[config.mk]
export PLATFORM = ihp-sg13g2
export DESIGN_NAME = snoop_dcache_flat
export DESIGN_NICKNAME = d
export VERILOG_FILES = /design/src/rtl/snoop_dcache_pkg.sv /design/src/rtl/snoop_dcache_if.sv /design/src/rtl/snoop_dcache_cmp.sv /design/src/rtl/snoop_dcache.sv /design/src/flat_wrapper.sv
export SDC_FILE = /design/constraint.sdc
export NUM_CORES = 2
export LEC_CHECK = 0
export BUFFER_PORTS_ARGS = -buffer_cell sg13g2_buf_2
export CAP_MARGIN = 20
export CORE_MARGIN = 24
export CORE_UTILIZATION = 30
export CTS_BUF_LIST = sg13g2_buf_16
export CTS_CLUSTER_DIAMETER = 80
export DETAILED_ROUTE_END_ITERATION = 8
export PLACE_DENSITY_LB_ADDON = 0.05
export SETUP_SLACK_MARGIN = 0.1
export SYNTH_ARGS = -nofsm -noshare
export SYNTH_HDL_FRONTEND = slang
export SYNTH_SLANG_ARGS = --single-unit
[constraint.sdc]
create_clock -name CLK -period 2.6 [get_ports CLK]
set_input_delay 0.26 -clock CLK [delete_from_list [all_inputs] [get_ports CLK]]
set_output_delay 0.26 -clock CLK [all_outputs]
set_load 0.005 [all_outputs]
[src/rtl/snoop_dcache_pkg.sv]
// Shared types for the snooping data cache: MSI line state, controller state
// and the default word-address field layout.
package cpu_types_pkg;

  typedef enum logic [1:0] {
    MSI_I = 2'b00,
    MSI_S = 2'b01,
    MSI_M = 2'b10
  } msi_t;

  // Encodings kept identical to the legacy localparam values.
  typedef enum logic [3:0] {
    IDLE      = 4'd0,
    WB1       = 4'd1,
    WB2       = 4'd2,
    FILL1     = 4'd3,
    FILL2     = 4'd4,
    SNOOP     = 4'd5,
    SWB1      = 4'd6,
    SWB2      = 4'd7,
    FLUSH     = 4'd8,
    FLUSH_WB1 = 4'd9,
    FLUSH_WB2 = 4'd10,
    DONE      = 4'd11
  } dstate_t;

  typedef struct packed {
    logic [25:0] tag;
    logic [2:0]  idx;
    logic        blkoff;
    logic [1:0]  bytoff;
  } dcachef_t;

endpackage

[src/rtl/snoop_dcache_if.sv]
// Datapath, memory-controller and coherence-bus signals of one data cache.
interface snoop_dcache_if;
  logic        dmemREN;
  logic        dmemWEN;
  logic [31:0] dmemaddr;
  logic [31:0] dmemstore;
  logic [31:0] dmemload;
  logic        dhit;
  logic        halt;
  logic        flushed;
  logic        dREN;
  logic        dWEN;
  logic [31:0] daddr;
  logic [31:0] dstore;
  logic [31:0] dload;
  logic        dwait;
  logic        cctrans;
  logic        ccwrite;
  logic        ccwait;
  logic        ccinv;
  logic [31:0] ccsnoopaddr;

  modport master (
    input  dmemREN, dmemWEN, dmemaddr, dmemstore, halt, dload, dwait,
           ccwait, ccinv, ccsnoopaddr,
    output dmemload, dhit, flushed, dREN, dWEN, daddr, dstore, cctrans, ccwrite
  );

  modport slave (
    output dmemREN, dmemWEN, dmemaddr, dmemstore, halt, dload, dwait,
           ccwait, ccinv, ccsnoopaddr,
    input  dmemload, dhit, flushed, dREN, dWEN, daddr, dstore, cctrans, ccwrite
  );
endinterface

[src/rtl/snoop_dcache_cmp.sv]
// Tag/index lookup of a word address against the line arrays.
module dcache_snoop_cmp
  import cpu_types_pkg::*;
#(
  parameter  int unsigned SETS = 8,
  localparam int unsigned IW   = $clog2(SETS),
  localparam int unsigned TW   = 29 - IW
) (
  input  logic [31:0]   addr,
  input  logic [TW-1:0] tags   [SETS],
  input  msi_t          states [SETS],
  output logic          hit,
  output msi_t          state,
  output logic [IW-1:0] idx
);
  assign idx   = addr[3 +: IW];
  assign state = states[idx];
  assign hit   = (state != MSI_I) && (tags[idx] == addr[31 -: TW]);
endmodule

[src/rtl/snoop_dcache.sv]
// Direct-mapped, two-word-block MSI data cache with write-back, snoop
// write-back and halt-time flush.
module snoop_dcache
  import cpu_types_pkg::*;
#(
  parameter int unsigned CPUID = 0,
  parameter int unsigned SETS  = 8
) (
  input logic CLK,
  input logic nRST,
  snoop_dcache_if.master bus
);
  localparam int unsigned IW = $clog2(SETS);
  localparam int unsigned TW = 29 - IW;

  logic [TW-1:0] tags   [SETS];
  msi_t          states [SETS];
  logic [31:0]   data0  [SETS];
  logic [31:0]   data1  [SETS];

  dstate_t       state, ret_state;
  logic [31:0]   fill_buf;
  logic [IW-1:0] flush_idx, snoop_idx;
  logic          snoop_inv, flushed_q;

  logic          req_hit, snp_hit;
  msi_t          req_st, snp_st;
  logic [IW-1:0] req_idx, snp_idx;

  dcache_snoop_cmp #(.SETS(SETS)) u_req_cmp (
    .addr(bus.dmemaddr), .tags(tags), .states(states),
    .hit(req_hit), .state(req_st), .idx(req_idx)
  );

  dcache_snoop_cmp #(.SETS(SETS)) u_snp_cmp (
    .addr(bus.ccsnoopaddr), .tags(tags), .states(states),
    .hit(snp_hit), .state(snp_st), .idx(snp_idx)
  );

  logic          req_wr, req_any, hit_ok, idle_hit, last_set;
  logic [TW-1:0] req_tag;
  logic          req_off;

  // A simultaneous load and store request is handled as a store.
  assign req_wr   = bus.dmemWEN;
  assign req_any  = bus.dmemREN | bus.dmemWEN;
  assign req_tag  = bus.dmemaddr[31 -: TW];
  assign req_off  = bus.dmemaddr[2];
  assign hit_ok   = req_hit && ((req_st == MSI_M) || !req_wr);
  assign idle_hit = (state == IDLE) && req_any && hit_ok && !bus.ccwait && !bus.halt;
  assign last_set = (flush_idx == IW'(SETS - 1));

  always_comb begin
    bus.dhit     = 1'b0;
    bus.dmemload = '0;
    bus.dREN     = 1'b0;
    bus.dWEN     = 1'b0;
    bus.daddr    = '0;
    bus.dstore   = '0;
    bus.cctrans  = 1'b0;
    bus.ccwrite  = 1'b0;
    bus.flushed  = flushed_q;
    case (state)
      IDLE: begin
        bus.dhit     = idle_hit;
        bus.dmemload = idle_hit ? (req_off ? data1[req_idx] : data0[req_idx]) : '0;
      end
      WB1, WB2: begin
        bus.dWEN   = 1'b1;
        bus.daddr  = {tags[req_idx], req_idx, state == WB2, 2'b00};
        bus.dstore = (state == WB2) ? data1[req_idx] : data0[req_idx];
      end
      FILL1, FILL2: begin
        bus.cctrans = 1'b1;
        bus.dREN    = 1'b1;
        bus.ccwrite = req_wr;
        bus.daddr   = {req_tag, req_idx, state == FILL2, 2'b00};
      end
      SWB1, SWB2: begin
        bus.dWEN   = 1'b1;
        bus.daddr  = {tags[snoop_idx], snoop_idx, state == SWB2, 2'b00};
        bus.dstore = (state == SWB2) ? data1[snoop_idx] : data0[snoop_idx];
      end
      FLUSH_WB1, FLUSH_WB2: begin
        bus.dWEN   = 1'b1;
        bus.daddr  = {tags[flush_idx], flush_idx, state == FLUSH_WB2, 2'b00};
        bus.dstore = (state == FLUSH_WB2) ? data1[flush_idx] : data0[flush_idx];
      end
      default: ;
    endcase
  end

  always_ff @(posedge CLK, negedge nRST) begin
    if (!nRST) begin
      state     <= IDLE;
      ret_state <= IDLE;
      fill_buf  <= '0;
      flush_idx <= '0;
      snoop_idx <= '0;
      snoop_inv <= 1'b0;
      flushed_q <= 1'b0;
      for (int unsigned i = 0; i < SETS; i++) begin
        tags[i]   <= '0;
        states[i] <= MSI_I;
        data0[i]  <= '0;
        data1[i]  <= '0;
      end
    end else begin
      case (state)
        IDLE: begin
          if (bus.ccwait) begin
            state     <= SNOOP;
            ret_state <= IDLE;
          end else if (bus.halt) begin
            state     <= FLUSH;
            flush_idx <= '0;
          end else if (req_any) begin
            if (hit_ok) begin
              if (req_wr) begin
                if (req_off) data1[req_idx] <= bus.dmemstore;
                else         data0[req_idx] <= bus.dmemstore;
              end
            end else if (req_st == MSI_M) begin
              state <= WB1;
            end else begin
              state <= FILL1;
            end
          end
        end
        WB1: if (!bus.dwait) state <= WB2;
        WB2: if (!bus.dwait) begin
          states[req_idx] <= MSI_I;
          state           <= FILL1;
        end
        // A snoop arriving before the first fill word is accepted pre-empts
        // the fill; the fill restarts from word 0 afterwards.
        FILL1: begin
          if (!bus.dwait) begin
            fill_buf <= bus.dload;
            state    <= FILL2;
          end else if (bus.ccwait) begin
            state     <= SNOOP;
            ret_state <= FILL1;
          end
        end
        FILL2: if (!bus.dwait) begin
          data0[req_idx]  <= fill_buf;
          data1[req_idx]  <= bus.dload;
          tags[req_idx]   <= req_tag;
          states[req_idx] <= req_wr ? MSI_M : MSI_S;
          state           <= IDLE;
        end
        SNOOP: begin
          snoop_idx <= snp_idx;
          snoop_inv <= bus.ccinv;
          if (snp_hit && (snp_st == MSI_M)) begin
            state <= SWB1;
          end else begin
            if (snp_hit && bus.ccinv) states[snp_idx] <= MSI_I;
            state <= ret_state;
          end
        end
        SWB1: if (!bus.dwait) state <= SWB2;
        SWB2: if (!bus.dwait) begin
          states[snoop_idx] <= snoop_inv ? MSI_I : MSI_S;
          state             <= ret_state;
        end
        FLUSH: begin
          if (states[flush_idx] == MSI_M) begin
            state <= FLUSH_WB1;
          end else if (last_set) begin
            state     <= DONE;
            flushed_q <= 1'b1;
          end else begin
            flush_idx <= flush_idx + 1'b1;
          end
        end
        FLUSH_WB1: if (!bus.dwait) state <= FLUSH_WB2;
        FLUSH_WB2: if (!bus.dwait) begin
          states[flush_idx] <= MSI_I;
          if (last_set) begin
            state     <= DONE;
            flushed_q <= 1'b1;
          end else begin
            flush_idx <= flush_idx + 1'b1;
            state     <= FLUSH;
          end
        end
        DONE: if (bus.ccwait) begin
          state     <= SNOOP;
          ret_state <= DONE;
        end
        default: state <= IDLE;
      endcase
    end
  end
endmodule

[src/flat_wrapper.sv]
// flat-port wrapper written by rule: the top's interface ports become plain ports
module snoop_dcache_flat import cpu_types_pkg::*;
#(
  parameter int unsigned CPUID = 0,
  parameter int unsigned SETS  = 8
)
  (CLK, nRST, bus_dmemREN, bus_dmemWEN, bus_dmemaddr, bus_dmemstore, bus_halt, bus_dload, bus_dwait, bus_ccwait, bus_ccinv, bus_ccsnoopaddr, bus_dmemload, bus_dhit, bus_flushed, bus_dREN, bus_dWEN, bus_daddr, bus_dstore, bus_cctrans, bus_ccwrite);
  snoop_dcache_if bus_i ();
  input logic CLK;
  input logic nRST;
  input wire logic [$bits(bus_i.dmemREN)-1:0] bus_dmemREN;
  input wire logic [$bits(bus_i.dmemWEN)-1:0] bus_dmemWEN;
  input wire logic [$bits(bus_i.dmemaddr)-1:0] bus_dmemaddr;
  input wire logic [$bits(bus_i.dmemstore)-1:0] bus_dmemstore;
  input wire logic [$bits(bus_i.halt)-1:0] bus_halt;
  input wire logic [$bits(bus_i.dload)-1:0] bus_dload;
  input wire logic [$bits(bus_i.dwait)-1:0] bus_dwait;
  input wire logic [$bits(bus_i.ccwait)-1:0] bus_ccwait;
  input wire logic [$bits(bus_i.ccinv)-1:0] bus_ccinv;
  input wire logic [$bits(bus_i.ccsnoopaddr)-1:0] bus_ccsnoopaddr;
  output wire logic [$bits(bus_i.dmemload)-1:0] bus_dmemload;
  output wire logic [$bits(bus_i.dhit)-1:0] bus_dhit;
  output wire logic [$bits(bus_i.flushed)-1:0] bus_flushed;
  output wire logic [$bits(bus_i.dREN)-1:0] bus_dREN;
  output wire logic [$bits(bus_i.dWEN)-1:0] bus_dWEN;
  output wire logic [$bits(bus_i.daddr)-1:0] bus_daddr;
  output wire logic [$bits(bus_i.dstore)-1:0] bus_dstore;
  output wire logic [$bits(bus_i.cctrans)-1:0] bus_cctrans;
  output wire logic [$bits(bus_i.ccwrite)-1:0] bus_ccwrite;
  assign bus_i.dmemREN = bus_dmemREN;
  assign bus_i.dmemWEN = bus_dmemWEN;
  assign bus_i.dmemaddr = bus_dmemaddr;
  assign bus_i.dmemstore = bus_dmemstore;
  assign bus_i.halt = bus_halt;
  assign bus_i.dload = bus_dload;
  assign bus_i.dwait = bus_dwait;
  assign bus_i.ccwait = bus_ccwait;
  assign bus_i.ccinv = bus_ccinv;
  assign bus_i.ccsnoopaddr = bus_ccsnoopaddr;
  assign bus_dmemload = bus_i.dmemload;
  assign bus_dhit = bus_i.dhit;
  assign bus_flushed = bus_i.flushed;
  assign bus_dREN = bus_i.dREN;
  assign bus_dWEN = bus_i.dWEN;
  assign bus_daddr = bus_i.daddr;
  assign bus_dstore = bus_i.dstore;
  assign bus_cctrans = bus_i.cctrans;
  assign bus_ccwrite = bus_i.ccwrite;
  snoop_dcache #(.CPUID(CPUID), .SETS(SETS)) u_core (.CLK(CLK), .nRST(nRST), .bus(bus_i));
endmodule
[ihp-sg13g2_excerpts/config.mk]
# Excerpt of ihp-sg13g2/config.mk
# A value set with ?= is a default, which the design's own settings replace.
export DONT_USE_CELLS += \
sg13g2_lgcp_1 \
sg13g2_sighold \
sg13g2_slgcp_1 \
sg13g2_dfrbp_2
export MIN_ROUTING_LAYER    ?= Metal2
export MAX_ROUTING_LAYER    ?= Metal5
[ihp-sg13g2_excerpts/tech.lef]
# Excerpt of ihp-sg13g2/lef/sg13g2_tech.lef
LAYER Metal1
  TYPE ROUTING ;
  DIRECTION HORIZONTAL ;
  PITCH 0.42 ;
  WIDTH 0.16 ;
END Metal1
LAYER Metal2
  TYPE ROUTING ;
  DIRECTION VERTICAL ;
  PITCH 0.48 ;
  WIDTH 0.20 ;
END Metal2
LAYER Metal3
  TYPE ROUTING ;
  DIRECTION HORIZONTAL ;
  PITCH 0.42 ;
  WIDTH 0.20 ;
END Metal3
LAYER Metal4
  TYPE ROUTING ;
  DIRECTION VERTICAL ;
  PITCH 0.48 ;
  WIDTH 0.20 ;
END Metal4
LAYER Metal5
  TYPE ROUTING ;
  DIRECTION HORIZONTAL ;
  PITCH 0.42 ;
  WIDTH 0.20 ;
END Metal5
# Excerpt of ihp-sg13g2/lef/sg13g2_stdcell.lef
SITE CoreSite
  CLASS CORE ;
  SIZE 0.48 BY 3.78 ;
END CoreSite
[ihp-sg13g2_excerpts/setRC.tcl]
# Excerpt of ihp-sg13g2/setRC.tcl
# kohm/um and pF/um, for estimates until the routed wires are extracted.
set_layer_rc -layer Metal2 -resistance 2.53519E-03 -capacitance 1.69121E-04
set_layer_rc -layer Metal3 -resistance 1.54329E-03 -capacitance 1.82832E-04
set_layer_rc -layer Metal4 -resistance 6.31424E-04 -capacitance 1.66454E-04
set_layer_rc -layer Metal5 -resistance 6.84051E-04 -capacitance 8.57431E-05
set_wire_rc -signal -resistance 2.07259E-03 -capacitance 1.73072E-04
set_wire_rc -clock -resistance 2.48603E-03 -capacitance 1.44812E-04
[ihp-sg13g2_excerpts/cells.lib]
/* An excerpt, not the whole library; the values are those that the flow read. It holds, for a
   selection of cell families, the type with the most instances after synthesis. Some cells of the
   worst setup path after layout are included. Delay tables are given for some arcs of that path,
   cut to the rows and columns near its slews and loads. Where several tables fit an arc's edges,
   the slowest sets its delay; tables that set no delay on this path are left out. Other cells,
   attributes and tables are omitted. */
/* ihp-sg13g2/lib/sg13g2_stdcell_typ_1p20V_25C.lib */
library (sg13g2_stdcell_typ_1p20V_25C) {
  delay_model : table_lookup;
  capacitive_load_unit (1,pf);
  leakage_power_unit : "1pW";
  time_unit : "1ns";
  voltage_unit : "1V";
  nom_temperature : 25;
  nom_voltage : 1.2;
  operating_conditions (sg13g2_stdcell_typ_1p20V_25C) {
    process : 1;
    temperature : 25;
    voltage : 1.2;
  }
  lu_table_template (TIMING_DELAY_7x7ds1) {
    variable_1 : input_net_transition;
    variable_2 : total_output_net_capacitance;
  }
  cell (sg13g2_a221oi_1) {
    area : 14.5152;
    pin (Y) {
      direction : "output";
      function : "!((A1*A2)+(B1*B2)+C1)";
      timing () {
        related_pin : "A2";
        timing_sense : negative_unate;
        timing_type : combinational;
        when : "(A1 * !B1 * !B2 * !C1)";
        cell_fall (TIMING_DELAY_7x7ds1) {
          index_1 ("0.0186, 0.0966");
          index_2 ("0.001, 0.0234, 0.039");
          values ( \
            "0.0552026, 0.155315, 0.220844", \
            "0.0883934, 0.192661, 0.25844" \
          );
        }
      }
    }
    pin (A1) {
      direction : "input";
      capacitance : 0.00296655;
    }
    pin (A2) {
      direction : "input";
      capacitance : 0.00300247;
    }
    pin (B1) {
      direction : "input";
      capacitance : 0.00292453;
    }
    pin (B2) {
      direction : "input";
      capacitance : 0.00302059;
    }
    pin (C1) {
      direction : "input";
      capacitance : 0.0028559;
    }
  }
  cell (sg13g2_a22oi_1) {
    area : 10.8486;
    cell_leakage_power : 138.865;
    pin (Y) {
      direction : "output";
      function : "!((A1*A2)+(B1*B2))";
    }
    pin (A1) {
      direction : "input";
      capacitance : 0.00310361;
    }
    pin (A2) {
      direction : "input";
      capacitance : 0.00309569;
    }
    pin (B1) {
      direction : "input";
      capacitance : 0.00303787;
    }
    pin (B2) {
      direction : "input";
      capacitance : 0.00301539;
    }
  }
  cell (sg13g2_buf_1) {
    area : 7.2576;
    cell_leakage_power : 110.317;
    pin (X) {
      direction : "output";
      function : "A";
    }
    pin (A) {
      direction : "input";
      capacitance : 0.00226339;
    }
  }
  cell (sg13g2_buf_8) {
    area : 23.5872;
    pin (X) {
      direction : "output";
      function : "A";
      timing () {
        related_pin : "A";
        timing_sense : positive_unate;
        timing_type : combinational;
        cell_rise (TIMING_DELAY_7x7ds1) {
          index_1 ("0.174, 0.3294");
          index_2 ("0.001, 0.1872, 0.312");
          values ( \
            "0.118276, 0.194256, 0.23788", \
            "0.153844, 0.234287, 0.277558" \
          );
        }
      }
    }
    pin (A) {
      direction : "input";
      capacitance : 0.00856578;
    }
  }
  cell (sg13g2_dfrbpq_1) {
    area : 48.9888;
    cell_leakage_power : 510.516;
    pin (Q) {
      direction : "output";
      function : "IQ";
    }
    pin (CLK) {
      direction : "input";
      capacitance : 0.00276968;
    }
    pin (D) {
      direction : "input";
      capacitance : 0.00141962;
    }
    pin (RESET_B) {
      direction : "input";
      capacitance : 0.00508666;
    }
    ff (IQ,IQN) {
      clear : "RESET_B'";
      clocked_on : "CLK";
      next_state : "D";
    }
  }
  cell (sg13g2_mux2_1) {
    area : 18.144;
    cell_leakage_power : 246.339;
    pin (X) {
      direction : "output";
      function : "(!S*A0)+(S*A1)";
    }
    pin (A0) {
      direction : "input";
      capacitance : 0.00278055;
    }
    pin (A1) {
      direction : "input";
      capacitance : 0.00288461;
    }
    pin (S) {
      direction : "input";
      capacitance : 0.00505031;
    }
  }
  cell (sg13g2_nand4_1) {
    area : 10.8864;
    pin (Y) {
      direction : "output";
      function : "!(A*B*C*D)";
      timing () {
        related_pin : "D";
        timing_sense : negative_unate;
        timing_type : combinational;
        cell_fall (TIMING_DELAY_7x7ds1) {
          index_1 ("0.0186, 0.0966");
          index_2 ("0.001, 0.0234");
          values ( \
            "0.0829563, 0.26089", \
            "0.108794, 0.289985" \
          );
        }
      }
    }
    pin (A) {
      direction : "input";
      capacitance : 0.00287103;
    }
    pin (B) {
      direction : "input";
      capacitance : 0.00301034;
    }
    pin (C) {
      direction : "input";
      capacitance : 0.00302907;
    }
    pin (D) {
      direction : "input";
      capacitance : 0.00299934;
    }
  }
  cell (sg13g2_nor2_1) {
    area : 7.2576;
    pin (Y) {
      direction : "output";
      function : "!(A+B)";
      timing () {
        related_pin : "B";
        timing_sense : negative_unate;
        timing_type : combinational;
        cell_rise (TIMING_DELAY_7x7ds1) {
          index_1 ("0.0966, 0.174");
          index_2 ("0.001, 0.0234");
          values ( \
            "0.0583183, 0.203188", \
            "0.0706742, 0.236449" \
          );
        }
      }
    }
    pin (A) {
      direction : "input";
      capacitance : 0.00304068;
    }
    pin (B) {
      direction : "input";
      capacitance : 0.00291906;
    }
  }
  cell (sg13g2_nor3_1) {
    area : 9.072;
    pin (Y) {
      direction : "output";
      function : "!(A+B+C)";
      timing () {
        related_pin : "A";
        timing_sense : negative_unate;
        timing_type : combinational;
        cell_rise (TIMING_DELAY_7x7ds1) {
          index_1 ("0.0186, 0.0966, 0.174");
          index_2 ("0.001, 0.0234, 0.039");
          values ( \
            "0.0767666, 0.275602, 0.412142", \
            "0.10234, 0.302984, 0.439952", \
            "0.117871, 0.324683, 0.461865" \
          );
        }
      }
    }
    pin (A) {
      direction : "input";
      capacitance : 0.00301098;
    }
    pin (B) {
      direction : "input";
      capacitance : 0.00302226;
    }
    pin (C) {
      direction : "input";
      capacitance : 0.00289876;
    }
  }
  cell (sg13g2_o21ai_1) {
    area : 9.072;
    cell_leakage_power : 126.64;
    pin (Y) {
      direction : "output";
      function : "!((A1+A2)*B1)";
      timing () {
        related_pin : "A1";
        timing_sense : negative_unate;
        timing_type : combinational;
        cell_rise (TIMING_DELAY_7x7ds1) {
          index_1 ("0.0186, 0.0966");
          index_2 ("0.001, 0.0234");
          values ( \
            "0.0668415, 0.223627", \
            "0.0953483, 0.256032" \
          );
        }
      }
    }
    pin (A1) {
      direction : "input";
      capacitance : 0.00337155;
    }
    pin (A2) {
      direction : "input";
      capacitance : 0.0033406;
    }
    pin (B1) {
      direction : "input";
      capacitance : 0.00320963;
    }
  }
  cell (sg13g2_xor2_1) {
    area : 14.5152;
    pin (X) {
      direction : "output";
      function : "(A^B)";
      timing () {
        related_pin : "B";
        timing_sense : non_unate;
        timing_type : combinational;
        cell_fall (TIMING_DELAY_7x7ds1) {
          index_1 ("0.0966, 0.174, 0.3294");
          index_2 ("0.001, 0.0234");
          values ( \
            "0.0684126, 0.17613", \
            "0.0867431, 0.213214", \
            "0.112062, 0.271723" \
          );
        }
      }
    }
    pin (A) {
      direction : "input";
      capacitance : 0.00574527;
    }
    pin (B) {
      direction : "input";
      capacitance : 0.00513561;
    }
  }
}
== After elaboration in Yosys (flattened, before gate mapping) ==
Index checks and enable logic that the tools add are counted.

* Add/subtract/negate cells: 1
* Order comparisons: 8
* Equality and inequality tests: 42
* Mux-type cells: 129
* Bitwise logic cells: 12
* Reductions and logical operators: 39

{| class="wikitable"
|+ Operator list
! operator !! count
|-
| $mux W256 || 14
|-
| $bwmux W256 || 4
|-
| $pmux W256 S2 || 2
|-
| $mux W32 || 19
|-
| $bmux W32 S3 || 6
|-
| $bmux W26 S3 || 4
|-
| $mux W26 || 9
|-
| $bwmux W208 || 1
|-
| $pmux W32 S4 || 1
|-
| $demux W32 S3 || 1
|-
| $mux W16 || 6
|-
| $pmux W32 S3 || 1
|-
| $mux W4 || 20
|-
| $pmux W16 S5 || 1
|-
| $demux W26 S3 || 1
|-
| $eq A26 B26 Y1 || 2
|-
| $and A16 B16 Y16 || 3
|-
| $not A16 Y16 || 3
|-
| $pmux W4 S12 || 1
|-
| $ne A2 B2 Y1 const B || 19
|-
| $bwmux W16 || 2
|-
| $mux W2 || 13
|-
| $demux W2 S3 || 4
|-
| $bmux W2 S3 || 3
|-
| other kinds (36) || 91
|}

* Flip-flop bits (word level): 784
* Input bits: 136
* Output and inout bits: 102
* Word-level logic and storage cells: 270

== Depth between registers and ports, before layout ==
* Word-level depth: 13
* Depth in mapped cells: 18
* Gate-level depth less buffers: 10

== Modules after synthesis ==
From an unflattened synthesis, not the netlist that was laid out.

* Cells, all modules: 5,505
* Area, all modules: 99,386.9 um2

{| class="wikitable"
|+ By module, submodules not included
! module !! times used !! cells each !! area each (um2) !! sequential area each (um2)
|-
| snoop_dcache || 1 || 5,227 || 92,357.9 || 38,309.2
|-
| dcache_snoop_cmp || 2 || 139 || 3,514.5 || 0.0
|}

== Least setup slack after synthesis ==
Ideal clock, no wire load.

* Path kind: input to register
* Start: in bus_dmemaddr[3]
* End: reg u_core.data0[14] (netlist name)
* Setup time: 0.118 ns
* Data arrival time: 2.128 ns
* Data required time: 2.482 ns
* Setup slack: 0.354 ns
* Stages: 17
* Buffers on the path: 7
* Cells stage by stage: buf_8 -> buf_16 -> buf_16 -> mux2_1 -> a22oi_1 -> nand4_1 -> xor2_1 -> nor3_2 -> nand4_1 -> nor4_2 -> a21oi_2 -> buf_8 -> buf_16 -> or3_1 -> buf_8 -> buf_16 -> mux2_1

* Word-level cells in the longest chain between the ends: 13
* Elaborated cells between the ends (all ways): 30
* Those cells by class: order compare: 2; eq/ne: 3; mux: 18; bitwise: 1; reduce/logical: 6

{| class="wikitable"
|+ Ends and longest elaborated chain
! element !! line !! source
|-
| start: declaration || flat_wrapper.sv:13 || <nowiki>input wire logic [$bits(bus_i.dmemaddr)-1:0] bus_dmemaddr;</nowiki>
|-
| $not A3 Y4 (implied by the code) (*) || n/a ||
|-
| $ge A4 B4 Y1 (implied by the code) / $lt A4 B1 Y1 (equally long branches) || snoop_dcache.sv:121, snoop_dcache.sv:147 ||
|-
| $logic_and A1 B1 Y1 (implied by the code) || snoop_dcache.sv:121, snoop_dcache.sv:147 ||
|-
| $mux W32 (implied by the code) || snoop_dcache.sv:121, snoop_dcache.sv:147 ||
|-
| $demux W32 S3 || snoop_dcache.sv:121, snoop_dcache.sv:147 ||
|-
| $bwmux W256 || snoop_dcache.sv:121 || <nowiki>else data0[req_idx] <= bus.dmemstore;</nowiki>
|-
| $mux W256 || snoop_dcache.sv:120 || <nowiki>if (req_off) data1[req_idx] <= bus.dmemstore;</nowiki>
|-
| $mux W256 || snoop_dcache.sv:119 || <nowiki>if (req_wr) begin</nowiki>
|-
| $mux W256 || snoop_dcache.sv:118 || <nowiki>if (hit_ok) begin</nowiki>
|-
| $mux W256 || snoop_dcache.sv:117 || <nowiki>end else if (req_any) begin</nowiki>
|-
| $mux W256 || snoop_dcache.sv:114 || <nowiki>end else if (bus.halt) begin</nowiki>
|-
| $mux W256 || snoop_dcache.sv:111 || <nowiki>if (bus.ccwait) begin</nowiki>
|-
| $pmux W256 S2 || snoop_dcache.sv:109 || <nowiki>case (state)</nowiki>
|-
| end signal: indexed assignment || snoop_dcache.sv:121 ||
|-
| end signal: indexed assignment || snoop_dcache.sv:147 || <nowiki>data0[req_idx] <= fill_buf;</nowiki>
|-
| end: declaration || snoop_dcache.sv:18 || <nowiki>logic [31:0] data0 [SETS];</nowiki>
|}

Mark *: on every way between the ends. The rest lies on a longest branch, timed or not. The select of a mux whose other input is x is not followed.
A chain may end at the register's enable or synchronous reset.

== Final worst setup path ==
* Start: in bus_dmemaddr[5]
* End: out bus_dmemload[13]

* Word-level cells in the longest chain between the ends: 12
* Elaborated cells between the ends (all ways): 25
* Those cells by class: eq/ne: 2; mux: 15; bitwise: 1; reduce/logical: 7

{| class="wikitable"
|+ Ends and longest elaborated chain
! element !! line !! source
|-
| $not A3 Y4 (implied by the code) (*) || snoop_dcache_cmp.sv:17, snoop_dcache_cmp.sv:18, snoop_dcache.sv:66 ||
|-
| $bmux W26 S3 / $bmux W2 S3 (equally long branches) || snoop_dcache_cmp.sv:18, snoop_dcache_cmp.sv:17 ||
|-
| $mux W26 (implied by the code) / $mux W2 (equally long branches) (2 in series) || snoop_dcache_cmp.sv:18, snoop_dcache_cmp.sv:17 ||
|-
| $eq A26 B26 Y1, or another cell as far along || snoop_dcache_cmp.sv:18 || <nowiki>assign hit = (state != MSI_I) && (tags[idx] == addr[31 -: TW]);</nowiki>
|-
| $logic_and A1 B1 Y1 / $logic_or A1 B1 Y1 (equally long branches) || snoop_dcache_cmp.sv:18, snoop_dcache.sv:49 ||
|-
| $logic_and A1 B1 Y1 || snoop_dcache.sv:49 || <nowiki>assign hit_ok = req_hit && ((req_st == MSI_M) || !req_wr);</nowiki>
|-
| $logic_and A1 B1 Y1 (3 in series) || snoop_dcache.sv:50 || <nowiki>assign idle_hit = (state == IDLE) && req_any && hit_ok && !bus.ccwait && !bus.halt;</nowiki>
|-
| $mux W32 (*) || snoop_dcache.sv:66 || <nowiki>bus.dmemload = idle_hit ? (req_off ? data1[req_idx] : data0[req_idx]) : '0;</nowiki>
|-
| $mux W32 (*) || snoop_dcache.sv:63 || <nowiki>case (state)</nowiki>
|-
| end: declaration || flat_wrapper.sv:21 || <nowiki>output wire logic [$bits(bus_i.dmemload)-1:0] bus_dmemload;</nowiki>
|}

Marked as above.

== The excerpt's cells in the synthesized netlist ==
{| class="wikitable"
|+ Cells by type
! cell type !! count !! area (um2)
|-
| mux2_1 || 1,140 || 20,684.2
|-
| dfrbpq_1 || 782 || 38,309.2
|-
| buf_1 || 682 || 4,949.7
|-
| a22oi_1 || 664 || 7,203.5
|-
| o21ai_1 || 242 || 2,195.4
|-
| nor2_1 || 192 || 1,393.5
|-
| a221oi_1 || 126 || 1,828.9
|-
| nand4_1 || 87 || 947.1
|-
| buf_8 || 40 || 943.5
|-
| nor3_1 || 25 || 226.8
|-
| xor2_1 || 13 || 188.7
|-
| other types (26) || 988 || 15,366.2
|-
| all cells || 4,981 || 94,236.6
|}

== Slew, load and delay along the final worst setup path ==
With extracted wires. A load is pins plus wire; the timer also models wire resistance, so a delay can differ from the table's value at that load.

* Path kind: input to output
* Input arrival: 0.2600 ns

{| class="wikitable"
|+ Arc by arc
! cell type !! pins !! edge in and out !! wire delay to the input (ns) !! input transition (ns) !! load capacitance (pF) !! arc delay (ns) !! arrival at the output (ns)
|-
| buf_2 || A to X || fall to fall || 0.0001 || 0.0002 || 0.0214 || 0.0795 || 0.3396
|-
| buf_8 || A to X || fall to fall || 0.0004 || 0.0441 || 0.0703 || 0.0978 || 0.4378
|-
| buf_2 || A to X || fall to fall || 0.0043 || 0.0423 || 0.0604 || 0.1482 || 0.5903
|-
| nor2_1 || B to Y || fall to rise || 0.0003 || 0.1009 || 0.0089 || 0.1106 || 0.7012
|-
| buf_1 || A to X || rise to rise || 0.0001 || 0.0999 || 0.0210 || 0.1426 || 0.8439
|-
| a221oi_1 || A2 to Y || rise to fall || 0.0005 || 0.0933 || 0.0052 || 0.1067 || 0.9511
|-
| o21ai_1 || A1 to Y || fall to rise || 0.0000 || 0.0960 || 0.0198 || 0.2298 || 1.1810
|-
| xor2_1 || B to X || rise to fall || 0.0005 || 0.2258 || 0.0074 || 0.1347 || 1.3162
|-
| nor3_2 || B to Y || fall to rise || 0.0001 || 0.0942 || 0.0045 || 0.1045 || 1.4208
|-
| nand4_1 || D to Y || rise to fall || 0.0000 || 0.0736 || 0.0219 || 0.2690 || 1.6899
|-
| nor4_2 || D to Y || fall to rise || 0.0008 || 0.2909 || 0.0239 || 0.2794 || 1.9701
|-
| buf_8 || A to X || rise to rise || 0.0008 || 0.2748 || 0.0072 || 0.1440 || 2.1148
|-
| nand3_1 || A to Y || rise to fall || 0.0000 || 0.0300 || 0.0330 || 0.2422 || 2.3571
|-
| buf_8 || A to X || fall to fall || 0.0015 || 0.3390 || 0.1165 || 0.2049 || 2.5634
|-
| buf_8 || A to X || fall to fall || 0.0036 || 0.0699 || 0.0374 || 0.1002 || 2.6672
|-
| nor3_1 || A to Y || fall to rise || 0.0006 || 0.0301 || 0.0041 || 0.1079 || 2.7758
|-
| buf_2 || A to X || rise to rise || 0.0000 || 0.0976 || 0.0163 || 0.1176 || 2.8934
|}

* Data arrival time: 2.8938 ns
* Data required time: 2.3400 ns
* Setup slack: -0.5538 ns

==> impl_results.md <==
- Status: finished with violations
- Failing checks: max-fanout violations, negative setup slack
- Crit start category: input port
- Final layout net count: 6030
- Crit. End Element: output port
- Crit Path Max Fanout: 8
- Die Area: 370300 µm²
- DP Area: 101300 µm²
- Final setup vio count: 545
- Drt total wl: 375500 µm
- Initial Utilization: 30.28%
- Netlist cell types: 37
- Final Cell Area: 114200 µm²
- TritonCTS clock tree: built
- Worst rel slew slack: 76.11%
- VDD IR max: 11.45 mV
- Post-route minimum period: 3.154 ns
- Placement Setup Slack: -0.9818 ns
- FF+latch count, synth: 782
- Metal2 Wirelength: 177500 µm
- Peak Freq: 0.3171 GHz
- Clk slew on worst S/H paths: 0.02 ns
- GPL Wtd Cong: 0.5097
- Critical Path AT: 2.89 ns
- Largest net degree at the start of global routing: 17
- Drt drc: 0
- Area Growth Syn to Fin: 21.19%
- Syn_area_per_cell: 18.92 µm²
- DR top layer: Metal5
- Power Dens Cells: 560.4 nW/µm²
- Congestion Overflow GR: 0
- Synth Warn #: 1
- Setup TNS: -128.98 ns
- GRT Overall Usage: 12.66%
- Cell area after synthesis: 94260 µm²
- Tap cell count: 0
- Slack of the critical path: -0.5538 ns
- Final Skew: 0.02215 ns
- Hold slack: 0.1298 ns
- Leading area contributor after synthesis: dfrbpq_1
- Iteration-0 DRC Markers: 3918
- CP Class: input port to output port
- Chip height: 608.5 µm
- CTS H-tree lvls: 5
- # rows: 147
- WL/cell: 63.05 µm
- Largest cells by area after synthesis: dfrbpq_1, mux2_1, a22oi_1
- Setup repair after global routing missed its margin: yes
- Cell Count, Final, Fillers Out: 5955
- 1st-pass router iterations: 6
- Synth top cells by count: mux2_1, dfrbpq_1, buf_1, a22oi_1, o21ai_1
- Dpl hpwl: 292700 µm
- Count leader, synth: mux2_1
- Fill count: 19390
- I/O pin count: 238
- PortBufs: 230
- WL Metal4: 19900 µm
- Max-slew violations: 0
- Via density: 7.936
- Required time of the critical path: 2.34 ns
- Die width: 608.5 µm
- Vias: 47260
- Initial antenna violation count: 4
- N_diodes: 0
- Vias in the first global route: 48060
- Post-synthesis sequential area ratio: 40.65%
- Clk sink count: 782
- Max Buffers Root-to-Sink: 4
- Main synth FF type: dfrbpq_1
- Placed insts: 5612
- Pins over their fanout limit: 1
- CORE AREA: 311300 µm²
- Area share of the leading cell type in the synthesized netlist: 40.65%
- Worst min path class: input port to register
- Final Hold Fails: 0
- Layout cell share with drive strength beyond 1: 19.26%
- Worst skew pair latency: 0.44 ns
- CTS root buf: buf_16
- First-pass GRT wire length: 499100 µm
- Slew @ Worst Pin: 0.5991 ns
- P_leak: 13.18 µW
- Period utilisation layout: 121.3%
- Metal3 wire length: 177000 µm
- CTS Buf Count: 167
- Number of max-cap violations: 0
- Post-Syn Instances: 4981
- Antenna Nets Post-Route: 0
## area by class of cell
type,count,area [µm²],share of cell area (%)
clock inverters,41,330.2,0.2891
inverters,38,246.8,0.2160
repair buffers,1580,19150,16.77
flip-flops and latches,782,38320,33.55
clock buffers,189,8573,7.505
tie cells,2,14.52,0.01271
multi-input cells,3323,47600,41.66
## flip-flops by register name, indices dropped and copies added (netlist names)
name                count
u_core.snoop_inv        1
u_core.data0          256
u_core.fill_buf        32
u_core.snoop_idx        3
u_core.state            4
u_core.data1          256
u_core.bus.flushed      1
u_core.flush_idx        3
u_core.tags           208
u_core.ret_state        2
u_core.states          16
## report_power, final
group          switching (µW)  total (µW)  internal [µW]
Clock                    4890       15600          10700
Combinational           11700       21800          10100
Sequential               3630       26600          23000
## through the flow
stage / total power (µW) / utilization (%)
final: 64010 / 36.70
after global routing: 66470 / 36.70
after CTS: 63750 / 36.41
after detailed placement: 47500 / 32.56
after global placement: 47680 / 32.56
after floorplan: 37770 / -
## repair_timing
item,in CTS,in global routing
pin swaps,47,9
setup buffers,56,24
hold buffers,33,0
endpoints found under the hold margin,33,0
gates resized for setup,353,64
setup endpoints to repair,614,624
## worst max-delay path: stages
cell and delay, ns:
buf_2 0.08, buf_8 0.10, buf_2 0.15, nor2_1 0.11, buf_1 0.14, a221oi_1 0.11, o21ai_1 0.23, xor2_1 0.13
nor3_2 0.10, nand4_1 0.27, nor4_2 0.28, buf_8 0.14, nand3_1 0.24, buf_8 0.20, buf_8 0.10, nor3_1 0.11
buf_2 0.12
## cells by family (layout without fill, tap and decap cells)
group           Yosys count  after routing  synth area share (%)
flops                   782            782                 40.65
xor+xnor                 45             45                0.6931
simple gates            765            765                 7.322
mux                    1304           1304                 28.58
other cells               1              2              0.007701
compound gates         1209           1209                 13.67
buf+inv                 875           1848                 9.070
## routing by layer
metal | up-vias | GRT usage, %
Metal1 | 21320 | -
Metal2 | 23740 | 28.79
Metal3 | 2142 | 21.68
Metal4 | 60 | 0.7234
Metal5 | - | 0.07345
## path summary, 6_finish.rpt
check	cells after the start	endpoint	start	slack, ns
setup / recovery	17	bus_dmemload[13]	bus_dmemaddr[5]	-0.55
hold / removal	3	u_core.snoop_inv	bus_ccinv	0.13
setup reg to reg	20	u_core.data0[58]	u_core.tags[198]	-0.27
hold reg to reg	1	u_core.bus.flushed	u_core.bus.flushed	0.29
max in group asynchronous	5	u_core.data1[120]	nRST	1.40
min in group asynchronous	1	u_core.fill_buf[4]	nRST	0.22
## cells in the final DEF (no fill, tap or decap), drive strengths merged
cell and n:
a21o 13, a21oi 164, a221oi 126, a22oi 664, and2 47, and3 4
and4 39, buf 1736, dfrbpq 782, dlygate4sd3 33, inv 79, mux2 1140
mux4 164, nand2 125, nand2b 55, nand3 79, nand3b 12, nand4 87
nor2 192, nor2b 34, nor3 26, nor4 7, o21ai 242, or2 38
or3 20, tielo 2, xnor2 32, xor2 13
Power figures use the tool's default switching activity.
